===== src/rtl/gem_fiber_frame_rx.sv =====
// rtl/gem_fiber_frame_rx.sv - GEM trigger link RX deframer: separator lock, 56-bit frame rebuild, error counting
module gem_fiber_frame_rx #(
    parameter int LOCK_FRAMES = 8,
    parameter int UNLOCK_ERRS = 4,
    parameter int CNT_W       = 16
) (
    input  logic             TRG_CLK80,
    input  logic             TRG_TXRESETDONE,
    input  logic [31:0]      RX_DATA,
    input  logic [3:0]       RX_ISK,
    input  logic [3:0]       RX_CODE_ERR,
    input  logic             ERR_CNT_RST,
    output logic [55:0]      GEM_DATA,
    output logic             GEM_OVERFLOW,
    output logic             FRAME_VALID,
    output logic [7:0]       FRAME_SEP,
    output logic             LOCKED,
    output logic             LINK_IDLE,
    output logic             FRAME_ERR,
    output logic             SEQ_ERR,
    output logic [CNT_W-1:0] FRAME_ERR_CNT,
    output logic [CNT_W-1:0] SEQ_ERR_CNT
);
    localparam int GOOD_W = $clog2(LOCK_FRAMES + 1);
    localparam int BAD_W  = $clog2(UNLOCK_ERRS + 1);

    localparam logic [7:0] SEP_BC = 8'hBC;
    localparam logic [7:0] SEP_F7 = 8'hF7;
    localparam logic [7:0] SEP_FB = 8'hFB;
    localparam logic [7:0] SEP_FD = 8'hFD;
    localparam logic [7:0] SEP_FC = 8'hFC;

    localparam logic SLOT_DATA = 1'b0;
    localparam logic SLOT_SEP  = 1'b1;

    typedef enum logic [1:0] {ST_SEARCH, ST_CONFIRM, ST_LOCKED} state_t;
    typedef enum logic [1:0] {CL_BAD, CL_IDLE, CL_SEP, CL_DATA} word_class_t;

    function automatic logic [7:0] sep_succ(input logic [7:0] s);
        case (s)
            SEP_BC:  sep_succ = SEP_F7;
            SEP_F7:  sep_succ = SEP_FB;
            SEP_FB:  sep_succ = SEP_FD;
            default: sep_succ = SEP_BC;
        endcase
    endfunction

    state_t            r_state;
    logic              r_slot;
    logic [7:0]        r_exp_sep;
    logic [31:0]       r_hold;
    logic              r_prev_data;
    logic              r_err_seen;
    logic [GOOD_W-1:0] r_good;
    logic [BAD_W-1:0]  r_bad;

    word_class_t w_class;
    logic [7:0]  w_sep;
    logic        w_sep_code;
    logic        w_is_sep;
    logic        w_active;
    logic        w_slot_err;
    logic        w_frame_err;
    logic        w_seq_err;
    logic        w_good_frame;
    logic        w_next_slot;
    logic [7:0]  w_exp_next;

    assign w_sep      = RX_DATA[7:0];
    assign w_sep_code = (w_sep == SEP_BC) || (w_sep == SEP_F7) || (w_sep == SEP_FB) ||
                        (w_sep == SEP_FD) || (w_sep == SEP_FC);

    always_comb begin
        w_class = CL_BAD;
        if (|RX_CODE_ERR)
            w_class = CL_BAD;
        else if (RX_ISK == 4'b0101 && RX_DATA == 32'h50BC50BC)
            w_class = CL_IDLE;
        else if (RX_ISK == 4'b0001 && w_sep_code)
            w_class = CL_SEP;
        else if (RX_ISK == 4'b0000)
            w_class = CL_DATA;
    end

    assign w_is_sep     = (w_class == CL_SEP);
    assign w_active     = (r_state != ST_SEARCH);
    // Idle words never count against the frame: the partner is simply in reset.
    assign w_slot_err   = (w_class != CL_IDLE) &&
                          ((r_slot == SLOT_DATA) ? (w_class != CL_DATA) : (w_class != CL_SEP));
    assign w_frame_err  = w_active && w_slot_err && !r_err_seen;
    assign w_seq_err    = w_active && w_is_sep && (w_sep != SEP_FC) && (w_sep != r_exp_sep);
    assign w_good_frame = w_is_sep && (r_slot == SLOT_SEP) && r_prev_data;
    assign w_next_slot  = w_is_sep ? SLOT_DATA : ~r_slot;
    assign w_exp_next   = (w_sep == SEP_FC) ? sep_succ(r_exp_sep) : sep_succ(w_sep);

    always_ff @(posedge TRG_CLK80 or negedge TRG_TXRESETDONE) begin
        if (!TRG_TXRESETDONE) begin
            r_state       <= ST_SEARCH;
            r_slot        <= SLOT_DATA;
            r_exp_sep     <= SEP_BC;
            r_hold        <= '0;
            r_prev_data   <= 1'b0;
            r_err_seen    <= 1'b0;
            r_good        <= '0;
            r_bad         <= '0;
            GEM_DATA      <= '0;
            GEM_OVERFLOW  <= 1'b0;
            FRAME_VALID   <= 1'b0;
            FRAME_SEP     <= '0;
            LOCKED        <= 1'b0;
            LINK_IDLE     <= 1'b0;
            FRAME_ERR     <= 1'b0;
            SEQ_ERR       <= 1'b0;
            FRAME_ERR_CNT <= '0;
            SEQ_ERR_CNT   <= '0;
        end else begin
            FRAME_VALID <= 1'b0;
            FRAME_ERR   <= w_frame_err;
            SEQ_ERR     <= w_seq_err;
            LINK_IDLE   <= (w_class == CL_IDLE);

            r_slot      <= w_next_slot;
            r_prev_data <= (w_class == CL_DATA) && (r_slot == SLOT_DATA);
            if (w_class == CL_DATA && r_slot == SLOT_DATA)
                r_hold <= RX_DATA;
            // Error latch spans one DATA+SEP pair so a frame is never charged twice.
            r_err_seen  <= (w_next_slot == SLOT_SEP) && (r_err_seen || w_slot_err);
            if (w_is_sep)
                r_exp_sep <= w_exp_next;

            if (ERR_CNT_RST)
                FRAME_ERR_CNT <= '0;
            else if (w_frame_err && !(&FRAME_ERR_CNT))
                FRAME_ERR_CNT <= FRAME_ERR_CNT + CNT_W'(1);

            if (ERR_CNT_RST)
                SEQ_ERR_CNT <= '0;
            else if (w_seq_err && !(&SEQ_ERR_CNT))
                SEQ_ERR_CNT <= SEQ_ERR_CNT + CNT_W'(1);

            if (w_class == CL_IDLE) begin
                r_state <= ST_SEARCH;
                LOCKED  <= 1'b0;
            end else begin
                case (r_state)
                    ST_SEARCH: begin
                        if (w_is_sep) begin
                            r_state <= ST_CONFIRM;
                            r_good  <= '0;
                        end
                    end
                    ST_CONFIRM: begin
                        if (w_frame_err || w_seq_err) begin
                            r_state <= ST_SEARCH;
                        end else if (w_good_frame) begin
                            if (r_good == GOOD_W'(LOCK_FRAMES - 1)) begin
                                r_state <= ST_LOCKED;
                                LOCKED  <= 1'b1;
                                r_bad   <= '0;
                            end
                            r_good <= r_good + GOOD_W'(1);
                        end
                    end
                    ST_LOCKED: begin
                        if (w_good_frame) begin
                            FRAME_VALID  <= 1'b1;
                            GEM_DATA     <= {r_hold, RX_DATA[31:8]};
                            GEM_OVERFLOW <= (w_sep == SEP_FC);
                            FRAME_SEP    <= w_sep;
                            r_bad        <= '0;
                        end else if (w_frame_err) begin
                            if (r_bad == BAD_W'(UNLOCK_ERRS - 1)) begin
                                r_state <= ST_SEARCH;
                                LOCKED  <= 1'b0;
                            end
                            r_bad <= r_bad + BAD_W'(1);
                        end
                    end
                    default: begin
                        r_state <= ST_SEARCH;
                        LOCKED  <= 1'b0;
                    end
                endcase
            end
        end
    end
endmodule


===== config.mk =====
export PLATFORM = ihp-sg13g2
export DESIGN_NAME = gem_fiber_frame_rx
export DESIGN_NICKNAME = d
export VERILOG_FILES = /design/src/rtl/gem_fiber_frame_rx.sv
export SDC_FILE = /design/constraint.sdc
export NUM_CORES = 1
export LEC_CHECK = 0
export CAP_MARGIN = 20
export CORE_MARGIN = 35
export CORE_UTILIZATION = 38
export CTS_BUF_LIST = sg13g2_buf_8
export CTS_CLUSTER_DIAMETER = 200
export DETAILED_ROUTE_END_ITERATION = 6
export DONT_BUFFER_PORTS = 1
export HOLD_SLACK_MARGIN = 0.03
export PLACE_DENSITY_LB_ADDON = 0.15
export SETUP_SLACK_MARGIN = 0.4
export SLEW_MARGIN = 15
export SYNTH_ARGS = -nofsm -noshare
export SYNTH_HDL_FRONTEND = slang
export SYNTH_SLANG_ARGS = --single-unit

===== constraint.sdc =====
create_clock -name TRG_CLK80 -period 1.5 [get_ports TRG_CLK80]
set_input_delay 0.225 -clock TRG_CLK80 [delete_from_list [all_inputs] [get_ports TRG_CLK80]]
set_output_delay 0.225 -clock TRG_CLK80 [all_outputs]
set_load 0.05 [all_outputs]

## After elaboration in Yosys (flattened, before gate mapping)

Index checks and enable logic that the tools add are counted.

| cells by class | value |
|---|---|
| bitwise operators | 2 |
| muxes and demuxes | 43 |
| add/sub/neg operators | 4 |
| reductions and logical operators | 38 |
| eq/ne operators | 38 |

Operator list:

| cell | count |
|---|---|
| 8-bit == test (second input constant) | 8 |
| 16-bit two-way mux | 4 |
| 7-bit one-hot mux with 3 select lines | 2 |
| 16-bit by 1-bit adder with 16-bit output (second input constant) | 2 |
| 32-bit by 31-bit == test with 1-bit output (second input constant) | 1 |
| 16-bit AND reduction | 2 |
| 2-bit two-way mux | 12 |
| 3-bit inequality test (second input constant) | 8 |
| 3-bit two-way mux | 5 |
| 1-bit logical AND | 14 |
| 2-bit inequality test (second input constant) | 7 |
| 1-bit two-way mux | 12 |
| 4-bit two-way mux | 3 |
| 6-bit AND reduction | 2 |
| 2-bit nonzero test | 5 |
| 4-bit by 3-bit == test with 1-bit output (second input constant) | 2 |
| 8-bit two-way mux | 1 |
| 4-bit inequality test (second input constant) | 2 |
| 8-bit inequality test | 1 |
| 8-bit inequality test (second input constant) | 1 |
| 4-bit one-hot mux with 2 select lines | 1 |
| 7-bit AND reduction | 1 |
| 2-bit == test (second input constant) | 3 |
| 1-bit logical OR | 6 |
| other kinds (16) | 20 |

| word-level totals | value |
|---|---|
| register bits after elaboration | 154 |
| word-level logic and storage cells | 143 |
| input port bits | 43 |
| output and inout bits | 102 |

## Depth between registers and ports, before layout

Gate-level depths: netlist (run 1).

| logic depth | value |
|---|---|
| depth after elaboration | 18 |
| depth in mapped cells | 14 |
| mapped depth without buffers | 10 |

## Worst setup path before layout (run 1)

OpenSTA, ideal clock, no wires.

| timing path | value |
|---|---|
| kind | reg2reg |
| start point | register FRAME_ERR_CNT[1] |
| end point | register FRAME_ERR_CNT[12] |
| setup slack | -0.300 ns |
| clock period less this slack | 1.800 ns |
| library setup time | 0.122 ns |
| path buffers | 1 |
| arrival | 1.678 ns |
| cell stages (with the launch flop) | 10 |
| required time | 1.378 ns |
| cells stage by stage | dfrbpq_1 -> and4_1 -> and4_1 -> nand3_1 -> nor4_2 -> and4_1 -> buf_4 -> nor3_2 -> nand3_1 -> mux2_1 |

| on the way | value |
|---|---|
| word-level cells in the longest chain between the ends | 4 |
| elaborated cells on any way between the ends | 7 |
| those cells by class | add/sub: 1; mux: 2; reduce/logical: 4 |

RTL lines:

| what | line | source |
|---|---|---|
| start: declaration | 21 | `output logic [CNT_W-1:0] FRAME_ERR_CNT,` |
| start signal: assignment | 134 | `FRAME_ERR_CNT <= FRAME_ERR_CNT + CNT_W'(1);` |
| branches (longest 4 deep; another with 16-bit by 1-bit adder with 16-bit output) | - |  |

Parallel ways; which one is timed is not known. The select of a mux whose other input is x is not followed.
A chain may end at the register's enable or synchronous reset.

## Final worst setup path (run 1)

| timing path | value |
|---|---|
| start point | input port RX_CODE_ERR[2] |
| end point | register r_bad[2] |

| on the way | value |
|---|---|
| word-level cells in the longest chain between the ends | 10 |
| elaborated cells on any way between the ends | 24 |
| those cells by class | eq/ne: 8; mux: 4; bitwise: 1; reduce/logical: 11 |

RTL lines:

| what | line | source |
|---|---|---|
| start: declaration | 11 | `input logic [3:0] RX_CODE_ERR,` |
| 4-bit OR reduction * | 75 | `if (\|RX_CODE_ERR)` |
| 2-bit two-way mux * | 75 |  |
| 2-bit inequality test | 89 | `((r_slot == SLOT_DATA) ? (w_class != CL_DATA) : (w_class != CL_SEP));` |
| 1-bit two-way mux | 89 |  |
| 1-bit logical AND | 88 | `assign w_slot_err = (w_class != CL_IDLE) &&` |
| 1-bit logical AND (2 in a row) | 90 | `assign w_frame_err = w_active && w_slot_err && !r_err_seen;` |
| 1-bit logical OR | 153 | `if (w_frame_err \|\| w_seq_err) begin` |
| 2-bit inequality test (no source line) | - |  |
| 6-bit AND reduction (no source line) | - |  |
| end signal: assignment | 176 | `r_bad <= r_bad + BAD_W'(1);` |
| end: declaration | 55 | `logic [BAD_W-1:0] r_bad;` |

Every way passes the cells marked *; elsewhere a longest branch is shown, timed or not.

==> impl_results.md, run 1 <==
* Fill count at 1,697
* Pin count of the biggest net entering global routing at 151
* Failing checks: negative hold slack, max-fanout violations, negative setup slack
* Total Wirelength at 28.9 mm
* Post-Syn Instances at 565
* Switching Share at 0.142
* Worst EP required at 1.68 ns
* Grt ovf at 0
* Synthesized Nets at between 600 and 700
* Final setup fails at 24
* Most frequent CP cell: buf_1
* RR Startpoint: r_exp_sep[3]
* CP Capture Type: flop
* End-of-flow core utilization at 0.516
* Synth cell count leaders: dfrbpq_1, mux2_1, nor2_1
* Remaining DRCs at 0
* Worst-margin pin slew at 0.326 ns
* Synth area leader: dfrbpq_1
* Die Area at 63,000 sq um
* Setup TNS Final at -0.797 ns
* Cell with the most instances after synthesis: dfrbpq_1
* Die width at roughly 250 um
* First-pass GRT wire length at 40.6 mm
* Post-route insts no fill at 815
* Wire per inst at 35.5 um
* Hold_sp: ERR_CNT_RST
* Dpl cells at 647
* Reg power frac at 0.589
* Top cell type's share of synthesized area at 0.590
* Final non-filler cell area at 16,600 sq um
* Worst reg2reg setup slack at -0.07 ns
* Vias at 5,073
* CP Launch Type: primary input
* Mean Syn Cell Area at 22.0 sq um
* Mapped Area at ~12,000 sq um
* CTS tree: done
* RSZ-0062 raised after global routing: yes
* CTS Buf Count at 49
* Starting Density at 0.387
* Setup slack after layout at -0.0796 ns
* Critical path's slowest cell: or4_1
* Clock power frac at 0.395
* Clock tree buffer depth at 3
* Vias in the first global route at around 5.2k
* CTS H-tree depth at 5
* Ports at approximately 150
* Post-synth cell types at 33
* Area after DPL at 13,300 sq um
* Final Critical Period at 1.58 ns
* CP peak stage delay at around 0.27 ns
* Largest cells by area after synthesis: dfrbpq_1, mux2_1, nor2_1
* Peak VDD IR at 5.13 mV
* Fin Clk Skew at 0.0137 ns
* Share of layout cells above drive strength 1 at 0.202
* Max-fanout violation count at 1
* Combinational share of power at 0.015
* Clock Latency Late Sink at 0.31 ns
* Via density at 6.22
* DRT Pass-1 Iters at 4
* IO buf count at 0
* Max Slew Vio Count at 0
* CTS Root Cell: buf_8
* Clk slew on worst S/H paths at 0.03 ns
* Row count at 47
* Die Y at between 200 and 300 um
* Int Pwr at 0.00796 W
* Crit Path Class: in -> reg
* Hold Crit Class: in -> reg
* Worst-path fanout max at 7
* Tapcells at 0
* Sequential area share after synthesis at 0.590
* Initial antenna violation count at 2
* Post-synth top flop: dfrbpq_1
* Clk sinks at 150
* Net Sw Power at about 0.0013 W
* GPL Wtd Cong at 0.538
* Power density cells at 559 nW/um^2
* Antenna-violating nets left at 0
* Core ar. at approximately 32,000 sq um
* Reg-to-Reg End: SEQ_ERR_CNT[9]
* Cells along the critical path: or4_1 > buf_1 > buf_1 > buf_1 > buf_1 > buf_1 > buf_1 > buf_2 > a21oi_2 > mux2_1 > buf_8 > buf_8 > o21ai_1 > a221oi_1 > a21o_1
* Min-Delay Path Depth at 1
* Final hold vios at 28
* Critical path arrival at 1.76 ns
* P&R area growth vs syn at 33.3%
* GRT Util Overall at 0.0582
* Count of state elements after synthesis at 150
* Final net count at 848
* Final Cycle Share at 1.05
* Max_cap viols at 0
* Final HPWL DP at about 20 mm
* Worst hold margin at -0.0158 ns
* Status: complete, but fails checks
* Hold EP: SEQ_ERR_CNT[9]
* Ys Warns at 1
* Slew HR at 0.870
* R2R cell count at 11
* Peak Freq at roughly 630 MHz
* First-iteration detailed-routing DRC count at 238
* LEAKAGE at 1120 nW
## cells in the final DEF, fill, tap and decap left out, drive strengths merged
master and instances:
xor2 13, nand2 23, nand4 10, o21ai 19
a21o 10, nor3 5, nor4 21, nand2b 4
mux2 103, nor2 46, and3 8, and2 5
xnor2 14, inv 31, a22oi 3, nand3b 4
a221oi 5, nor2b 11, a21oi 11, buf 238
antennanp 2, dfrbpq 150, nand3 22, or4 2
dlygate4sd3 36, or2 8, and4 11
## layout make-up
cell class,count,area [sq um],share of cell area
inverter,21,116,0.00700
clock buffer,49,1160,0.0697
clock inverter,10,54.4,0.00328
multi-input combinational,358,4750,0.286
antenna,2,10.9,0.000656
timing repair buffer,225,3140,0.189
sequential,150,7370,0.444
## power by group through the flow
stage	combinational, W	clock (W)	sequential [W]
floorplan	0.0000765	0	0.00551
global placement	0.0000640	0	0.00551
detailed placement	0.0000650	0	0.00551
CTS	0.000100	0.00374	0.00546
global route	0.000152	0.00392	0.00546
finish	0.000142	0.00367	0.00547
## logic make-up after synthesis
family,share of synthesized area
simple gates,0.143
mux,0.150
xor+xnor,0.0315
flops,0.590
buf+inv,0.0440
compound gates,0.0409
## timing repair
item	in CTS	in global routing
pin swaps	44	30
setup buffers	28	43
endpoints found under the hold margin	55	56
endpoints found under the setup margin	145	150
hold buffers	17	19
gates cloned	0	0
gates resized for setup	59	31
## registers in the layout, indices dropped and copies added (netlist names), 2 cells and up
name           flops
r_state            2
r_exp_sep          4
FRAME_SEP          8
r_good             4
SEQ_ERR_CNT       16
FRAME_ERR_CNT     16
r_bad              3
r_hold            32
GEM_DATA          56
## through the flow
step | worst slack (ns) | total power, W
floorplan | -0.155 | 0.00558
global placement | -0.319 | 0.00557
detailed placement | -0.356 | 0.00557
CTS | -0.107 | 0.00930
global route | -0.260 | 0.00953
finish | -0.0796 | 0.00928
## critical path, delay by kind of cell
family	cells	cell delay (ns)
compound gates	4	0.41
buf+inv	9	0.74
mux	1	0.12
simple gates	1	0.27
## how the worst max path moves through the flow
| stage | from | to | slack, ns | depth (start not counted) |
|---|---|---|---|---|
| floorplan | FRAME_ERR_CNT[0] | FRAME_ERR_CNT[12] | -0.16 | 9 |
| global placement | RX_CODE_ERR[1] | SEQ_ERR_CNT[11] | -0.32 | 9 |
| detailed placement | RX_CODE_ERR[1] | SEQ_ERR_CNT[8] | -0.36 | 9 |
| CTS | r_exp_sep[1] | SEQ_ERR_CNT[8] | -0.11 | 9 |
| global route | r_exp_sep[2] | SEQ_ERR_CNT[8] | -0.26 | 9 |
| finish | RX_CODE_ERR[2] | r_bad[2] | -0.08 | 15 |
## metal layers
layer   vias to the layer above  GRT usage  routed length, um
Metal1                     2605          -                  -
Metal2                     2394      0.137              15300
Metal3                       74     0.0994              13300
Metal4                        0          0                339
Metal5                        -          0                  0
Note: power is estimated with default switching activity, not from simulation.
==> inputs of run 2 (changes only) <==
- ABC_AREA: not set -> 1
- CTS_BUF_LIST: sg13g2_buf_8 -> sg13g2_buf_4
==> impl_results.md, run 2 <==
* Worst-margin pin slew at ~0.59 ns
* Row count at 47
* CP peak stage delay at 0.19 ns
* Largest cells by area after synthesis: dfrbpq_1, nand2_1, mux2_1
* Via density at a little under 6
* RR Startpoint: FRAME_ERR_CNT[0]
* Simple-gate area share of the yosys netlist at 0.248
* Setup TNS Final at -2.55 ns
* Max-fanout violation count at 3
* Largest registers: GEM_DATA: 56 flops, r_hold: 32 flops
* Post-synth top flop: dfrbpq_1
* Crit Path Class: reg -> reg
* Vias at 5,998
* Final hold vios at 5
* Final HPWL DP at 22.4 mm
* Core ar. at 32,300 sq um
* Failing checks: negative hold slack, max-fanout violations, negative setup slack
* Synth area leader: dfrbpq_1
* Worst-path fanout max at 2
* Die Area at 63,600 sq um
* LEAKAGE at around 1100 nW
* Count of state elements after synthesis at 150
* Antenna diode count at 0
* GPL Wtd Cong at ~0.54
* Critical path's slowest cell: dfrbpq_2
* Post-route insts no fill at around 1.0k
* Worst reg2reg setup slack at -0.15 ns
* End-of-flow core utilization at 0.529
* Clock Latency Late Sink at 0.39 ns
* Peak Freq at 607 MHz
* Largest Register: GEM_DATA
* Tapcells at 0
* Setup slack after layout at -0.148 ns
* RSZ-0062 raised after global routing: yes
* Peak VDD IR at 15.7 mV
* Pin count of the biggest net entering global routing at 149
* DRT Pass-1 Iters at 4
* Dpl cells at 875
* Status: complete, but fails checks
* Multiplexer share of the synthesized area at 0.0504
* Reg-to-Reg End: FRAME_ERR_CNT[0]
* Fin Clk Skew at 0.0178 ns
* Fill count at 1,789
* Pre-CTS setup slack at -0.301 ns
* Worst EP required at 1.75 ns
* Initial antenna violation count at 0
* Antenna-violating nets left at 0
* CTS Root Cell: buf_4
* P&R area growth vs syn at 35.6%
* Critical path arrival at around 1.9 ns
* Post-synth cell types at 30
* Top cell type's share of synthesized area at 0.583
* Total Wirelength at 31.0 mm
* Final Critical Period at around 1.6 ns
* Die width at 252 um
* Max Slew Vio Count at 0
* Starting Density at 0.390
* Remaining DRCs at 0
* Final net count at roughly 1.1k
* Synth cell count leaders: nand2_1, dfrbpq_1, inv_1
* Sequential area share after synthesis at 0.583
* IO buf count at 0
* Worst hold margin at -0.0202 ns
* R2R cell count at 13
* Largest register FFs at 56
* Post-synthesis xor/xnor area fraction at 0.00346
* Most frequent cells in the layout: dfrbpq_1, nand2_1, buf_1, inv_1, nand2_2
* Hold Crit Class: in -> async
* Ys Warns at 1
* CP Capture Type: flop
* Most common cell after layout, fill and taps aside: dfrbpq_1
* Post-synthesis compound-gate area fraction at 0.0610
* Cells along the critical path: nand3_1 > nor2b_2 > nand4_1 > nor3_2 > nand4_1 > buf_2 > nor3_2 > nand3_1 > buf_1 > buf_1 > buf_1 > nand4_1 > nand2_1
* Slew HR at 0.764
* CTS Buf Count at 49
* Share of layout cells above drive strength 1 at 0.280
* GRT Util Overall at 0.0626
* Clock tree buffer depth at 3
* Ports at 145
* Max_cap viols at 0
* Vias in the first global route at 6,252
* Clk slew on worst S/H paths at 0.04 ns
* First-iteration detailed-routing DRC count at about 240
* Cell with the most instances after synthesis: nand2_1
* CP Launch Type: flop
* Largest family of logic cells by synthesized area: simple AND/OR/NAND/NOR gates
* Mapped Area at 12,600 sq um
* Synthesized Nets at between 800 and 900
* First-pass GRT wire length at between 40 and 50 mm
* Die Y at around 250 um
* CTS tree: done
* Final Cycle Share at 1.10
* Wire per inst at 30.0 um
* Power density cells at around 520 nW/um^2
* CTS H-tree depth at 5
* Post-Syn Instances at ~760
* Final setup fails at 31
* Clk sinks at 150
* Mean Syn Cell Area at 16.5 sq um
* Grt ovf at 0
## run 2: how the worst max path moves through the flow
stage / from / to / slack [ns] / cells after the start
finish: FRAME_ERR_CNT[0] / FRAME_ERR_CNT[0] / -0.15 / 13
global route: FRAME_ERR_CNT[0] / FRAME_ERR_CNT[9] / -0.28 / 12
CTS: FRAME_ERR_CNT[2] / FRAME_ERR_CNT[1] / -0.08 / 12
detailed placement: RX_DATA[15] / r_good[2] / -0.30 / 15
global placement: RX_DATA[7] / r_good[3] / -0.22 / 15
floorplan: SEQ_ERR_CNT[1] / SEQ_ERR_CNT[10] / -0.21 / 11
## run 2: worst max-delay path, delay by kind of cell (launching register included)
family	cells	cell delay, ns
flops	1	0.19
simple gates	9	1.00
buf+inv	4	0.35
## run 2: logic make-up after synthesis
family / Yosys count
AO/OA/AOI/OAI: 84
flip-flops: 150
AND/OR/NAND/NOR: 384
XOR/XNOR: 3
buffers and inverters: 107
multiplexers: 35
## run 2: area by class of cell
type	count	area (sq um)	share of cell area
Sequential cell	150	7370	0.431
Multi-Input combinational cell	506	4940	0.289
Timing Repair Buffer	236	3530	0.207
Clock buffer	49	711	0.0416
Inverter	80	483	0.0282
Clock inverter	11	59.9	0.00350
## run 2: metal layers
layer | global-route usage | wire length [um] | part of all wire
Metal2 | 0.149 | 16200 | 0.52
Metal3 | 0.106 | 14200 | 0.46
Metal4 | 0.0000661 | 560 | 0.018
Metal5 | 0 | 0 | 0
## run 2: per-stage QoR
stage               total power, W  cell area, sq um  hold slack [ns]
CTS                        0.00881             16500           -0.121
global placement           0.00645             13800            0.278
global route               0.00925             17100           0.0490
finish                     0.00892             17100          -0.0202
detailed placement         0.00648             13800            0.281
floorplan                  0.00624             13300            0.266
## run 2: where the power goes
| part | switching (W) | total [W] | internal (W) |
|---|---|---|---|
| sequential | 0.0000821 | 0.00565 | 0.00557 |
| clock | 0.00106 | 0.00227 | 0.00121 |
| combinational | 0.000541 | 0.000992 | 0.000451 |
## run 2: timing repair
item,4_1_cts,5_1_grt
endpoints found under the setup margin,145,176
hold buffers,29,5
endpoints found under the hold margin,82,41
pin swaps,29,35
setup buffers,42,21
resized for setup,106,95
==> inputs of run 3 (changes only) <==
- clock period: 1.5 -> 1.85 ns (I/O delays scaled with it)
==> impl_results.md, run 3 (synthesized netlist as in run 2, its figures left out) <==
* Worst reg2reg setup slack at 0.14 ns
* Clk sinks at 150
* CP Launch Type: flop
* Metal4 wire length at 520 um
* Vias at 5,881
* Total power at 0.00712 W
* Core ar. at around 32,000 sq um
* Fin Clk Skew at 0.0131 ns
* Total Wirelength at about 30 mm
* Slew HR at 0.869
* Ports at ~150
* Most frequent cells in the layout: dfrbpq_1, nand2_1, buf_1, inv_1, o21ai_1
* Peak Freq at 585 MHz
* Final net count at 1,025
* Final Critical Period at about 1.7 ns
* LEAKAGE at 1130 nW
* Starting Density at 0.390
* Die Area at 63,600 sq um
* Worst hold margin at 0.0104 ns
* IO buf count at 0
* Critical path arrival at 1.98 ns
* Crit path from: FRAME_ERR_CNT[0]
* Final HPWL DP at 21.8 mm
* Die width at about 250 um
* CTS Buf Count at 49
* Max_cap viols at 0
* Tapcells at 0
* Dpl cells at 822
* Clock tree buffer depth at 3
* Pin count of the biggest net entering global routing at 151
* Post-route insts no fill at 990
* First-iteration detailed-routing DRC count at ~290
* Initial antenna violation count at 0
* DRT Pass-1 Iters at 4
* Peak VDD IR at 8.36 mV
* Vias in the first global route at 5,926
* GRT Util Overall at 0.0623
* Antenna-violating nets left at 0
* CP Capture Type: flop
* Via density at 5.94
* Largest registers: GEM_DATA: 56 flops, r_hold: 32 flops
* CTS H-tree depth at 5
* Largest Register: GEM_DATA
* CP Capture Point: FRAME_ERR_CNT[3]
* Power density cells at about 460 nW/um^2
* Wire length on Metal3 at 14.0 mm
* GPL Wtd Cong at between 0.5 and 0.6
* Wire per inst at 31.0 um
* Grt ovf at 0
* Row count at 47
* Final Cycle Share at 0.924
* CTS tree: done
* Reg-to-Reg End: FRAME_ERR_CNT[3]
* Hold Crit Class: in -> async
* RR Startpoint: FRAME_ERR_CNT[0]
* Most common cell after layout, fill and taps aside: dfrbpq_1
* Crit Path Class: reg -> reg
* Worst-path fanout max at 2
* Clk slew on worst S/H paths at 0.04 ns
* DRT Metal2 WL at 16.1 mm
* Max Slew Vio Count at 0
* Antenna diode count at 0
* Share of layout cells above drive strength 1 at 0.202
* First-pass GRT wire length at 45.3 mm
* Fill count at ~1.9k
* Final hold vios at 0
* Worst EP required at 2.12 ns
* Status: complete, but fails checks
* Clock Latency Late Sink at 0.39 ns
* Max-fanout violation count at 1
* RSZ-0062 raised after global routing: yes
* Die Y at ~250 um
* P&R area growth vs syn at 23.5%
* CTS Root Cell: buf_4
* Final setup fails at 0
* Largest register FFs at 56
* R2R cell count at 21
* Worst-margin pin slew at 0.329 ns
* Remaining DRCs at 0
* Failing checks: max-fanout violations
==> run 3: changes by cell type in the layout (fill, tap and decap cells not counted), sizes merged <==
| cell | previous run | this run |
|---|---|---|
| buf | 251 | 203 |
| dlygate4sd3 | 34 | 41 |
| inv | 91 | 90 |
==> run 3: worst min path at each step <==
stage | end | slack, ns | startpoint | cells past startpoint
4_1_cts | SEQ_ERR_CNT[14] | 0.03 | ERR_CNT_RST | 3
3_5_place_dp | r_hold[10] | 0.28 | r_hold[10] | 2
6_report | FRAME_ERR_CNT[2] | 0.01 | TRG_TXRESETDONE | 0
3_3_place_gp | r_hold[1] | 0.28 | r_hold[1] | 2
5_1_grt | FRAME_ERR_CNT[2] | 0.04 | TRG_TXRESETDONE | 0
2_1_floorplan | r_hold[0] | 0.27 | r_hold[0] | 2
==> run 3: area by class of cell <==
type | instances | area, sq um | share of cell area
Clock buffer | 49 | 711 | 0.0457
Clock inverter | 10 | 54.4 | 0.00350
Inverter | 80 | 472 | 0.0303
Multi-Input combinational cell | 506 | 4860 | 0.312
Sequential cell | 150 | 7370 | 0.473
Timing Repair Buffer | 195 | 2100 | 0.135
==> run 3: repair_timing <==
action | CTS | global route
setup buffers | 47 | 19
pin swaps | 12 | 25
cloned | 0 | 0
setup endpoints to repair | 36 | 97
endpoints found under the hold margin | 63 | 5
hold buffers | 37 | 4
gates resized for setup | 19 | 53
==> run 3: metal layers <==
metal | global-route usage | share of wire | vias to the layer above
Metal2 | 0.150 | 0.53 | 2728
Metal3 | 0.104 | 0.46 | 104
Metal5 | 0 | 0 | -
Metal1 | - | - | 3049
Metal4 | 0.0000661 | 0.017 | 0
==> run 3: where the power goes <==
part	switching, W	internal (W)
sequential	0.0000630	0.00452
clock	0.000853	0.000983
combinational	0.000404	0.000295
==> run 3: worst max-delay path: stages, from the launching register on <==
cell and delay (ns):
dfrbpq_2 0.20, nand3_1 0.13, buf_1 0.09, buf_1 0.06, buf_1 0.06, buf_1 0.06, buf_1 0.06, buf_1 0.06
buf_1 0.07, buf_1 0.06, buf_1 0.07, buf_1 0.07, buf_1 0.06, buf_1 0.07, buf_1 0.07, buf_1 0.07
buf_2 0.08, inv_2 0.03, nor2_2 0.03, nor3_2 0.09, nand2_1 0.06, nand2_1 0.03
==> run 3: metrics by stage <==
| step | utilization | worst slack [ns] | setup TNS [ns] | cell area, sq um |
|---|---|---|---|---|
| 2_1_floorplan | - | 0.142 | 0 | 13100 |
| 5_1_grt | 0.482 | 0.0306 | 0 | 15600 |
| 3_3_place_gp | 0.413 | -0.0901 | -0.716 | 13300 |
| 3_5_place_dp | 0.413 | -0.0470 | -0.275 | 13300 |
| 4_1_cts | 0.468 | 0.215 | 0 | 15100 |
| 6_report | 0.482 | 0.140 | 0 | 15600 |
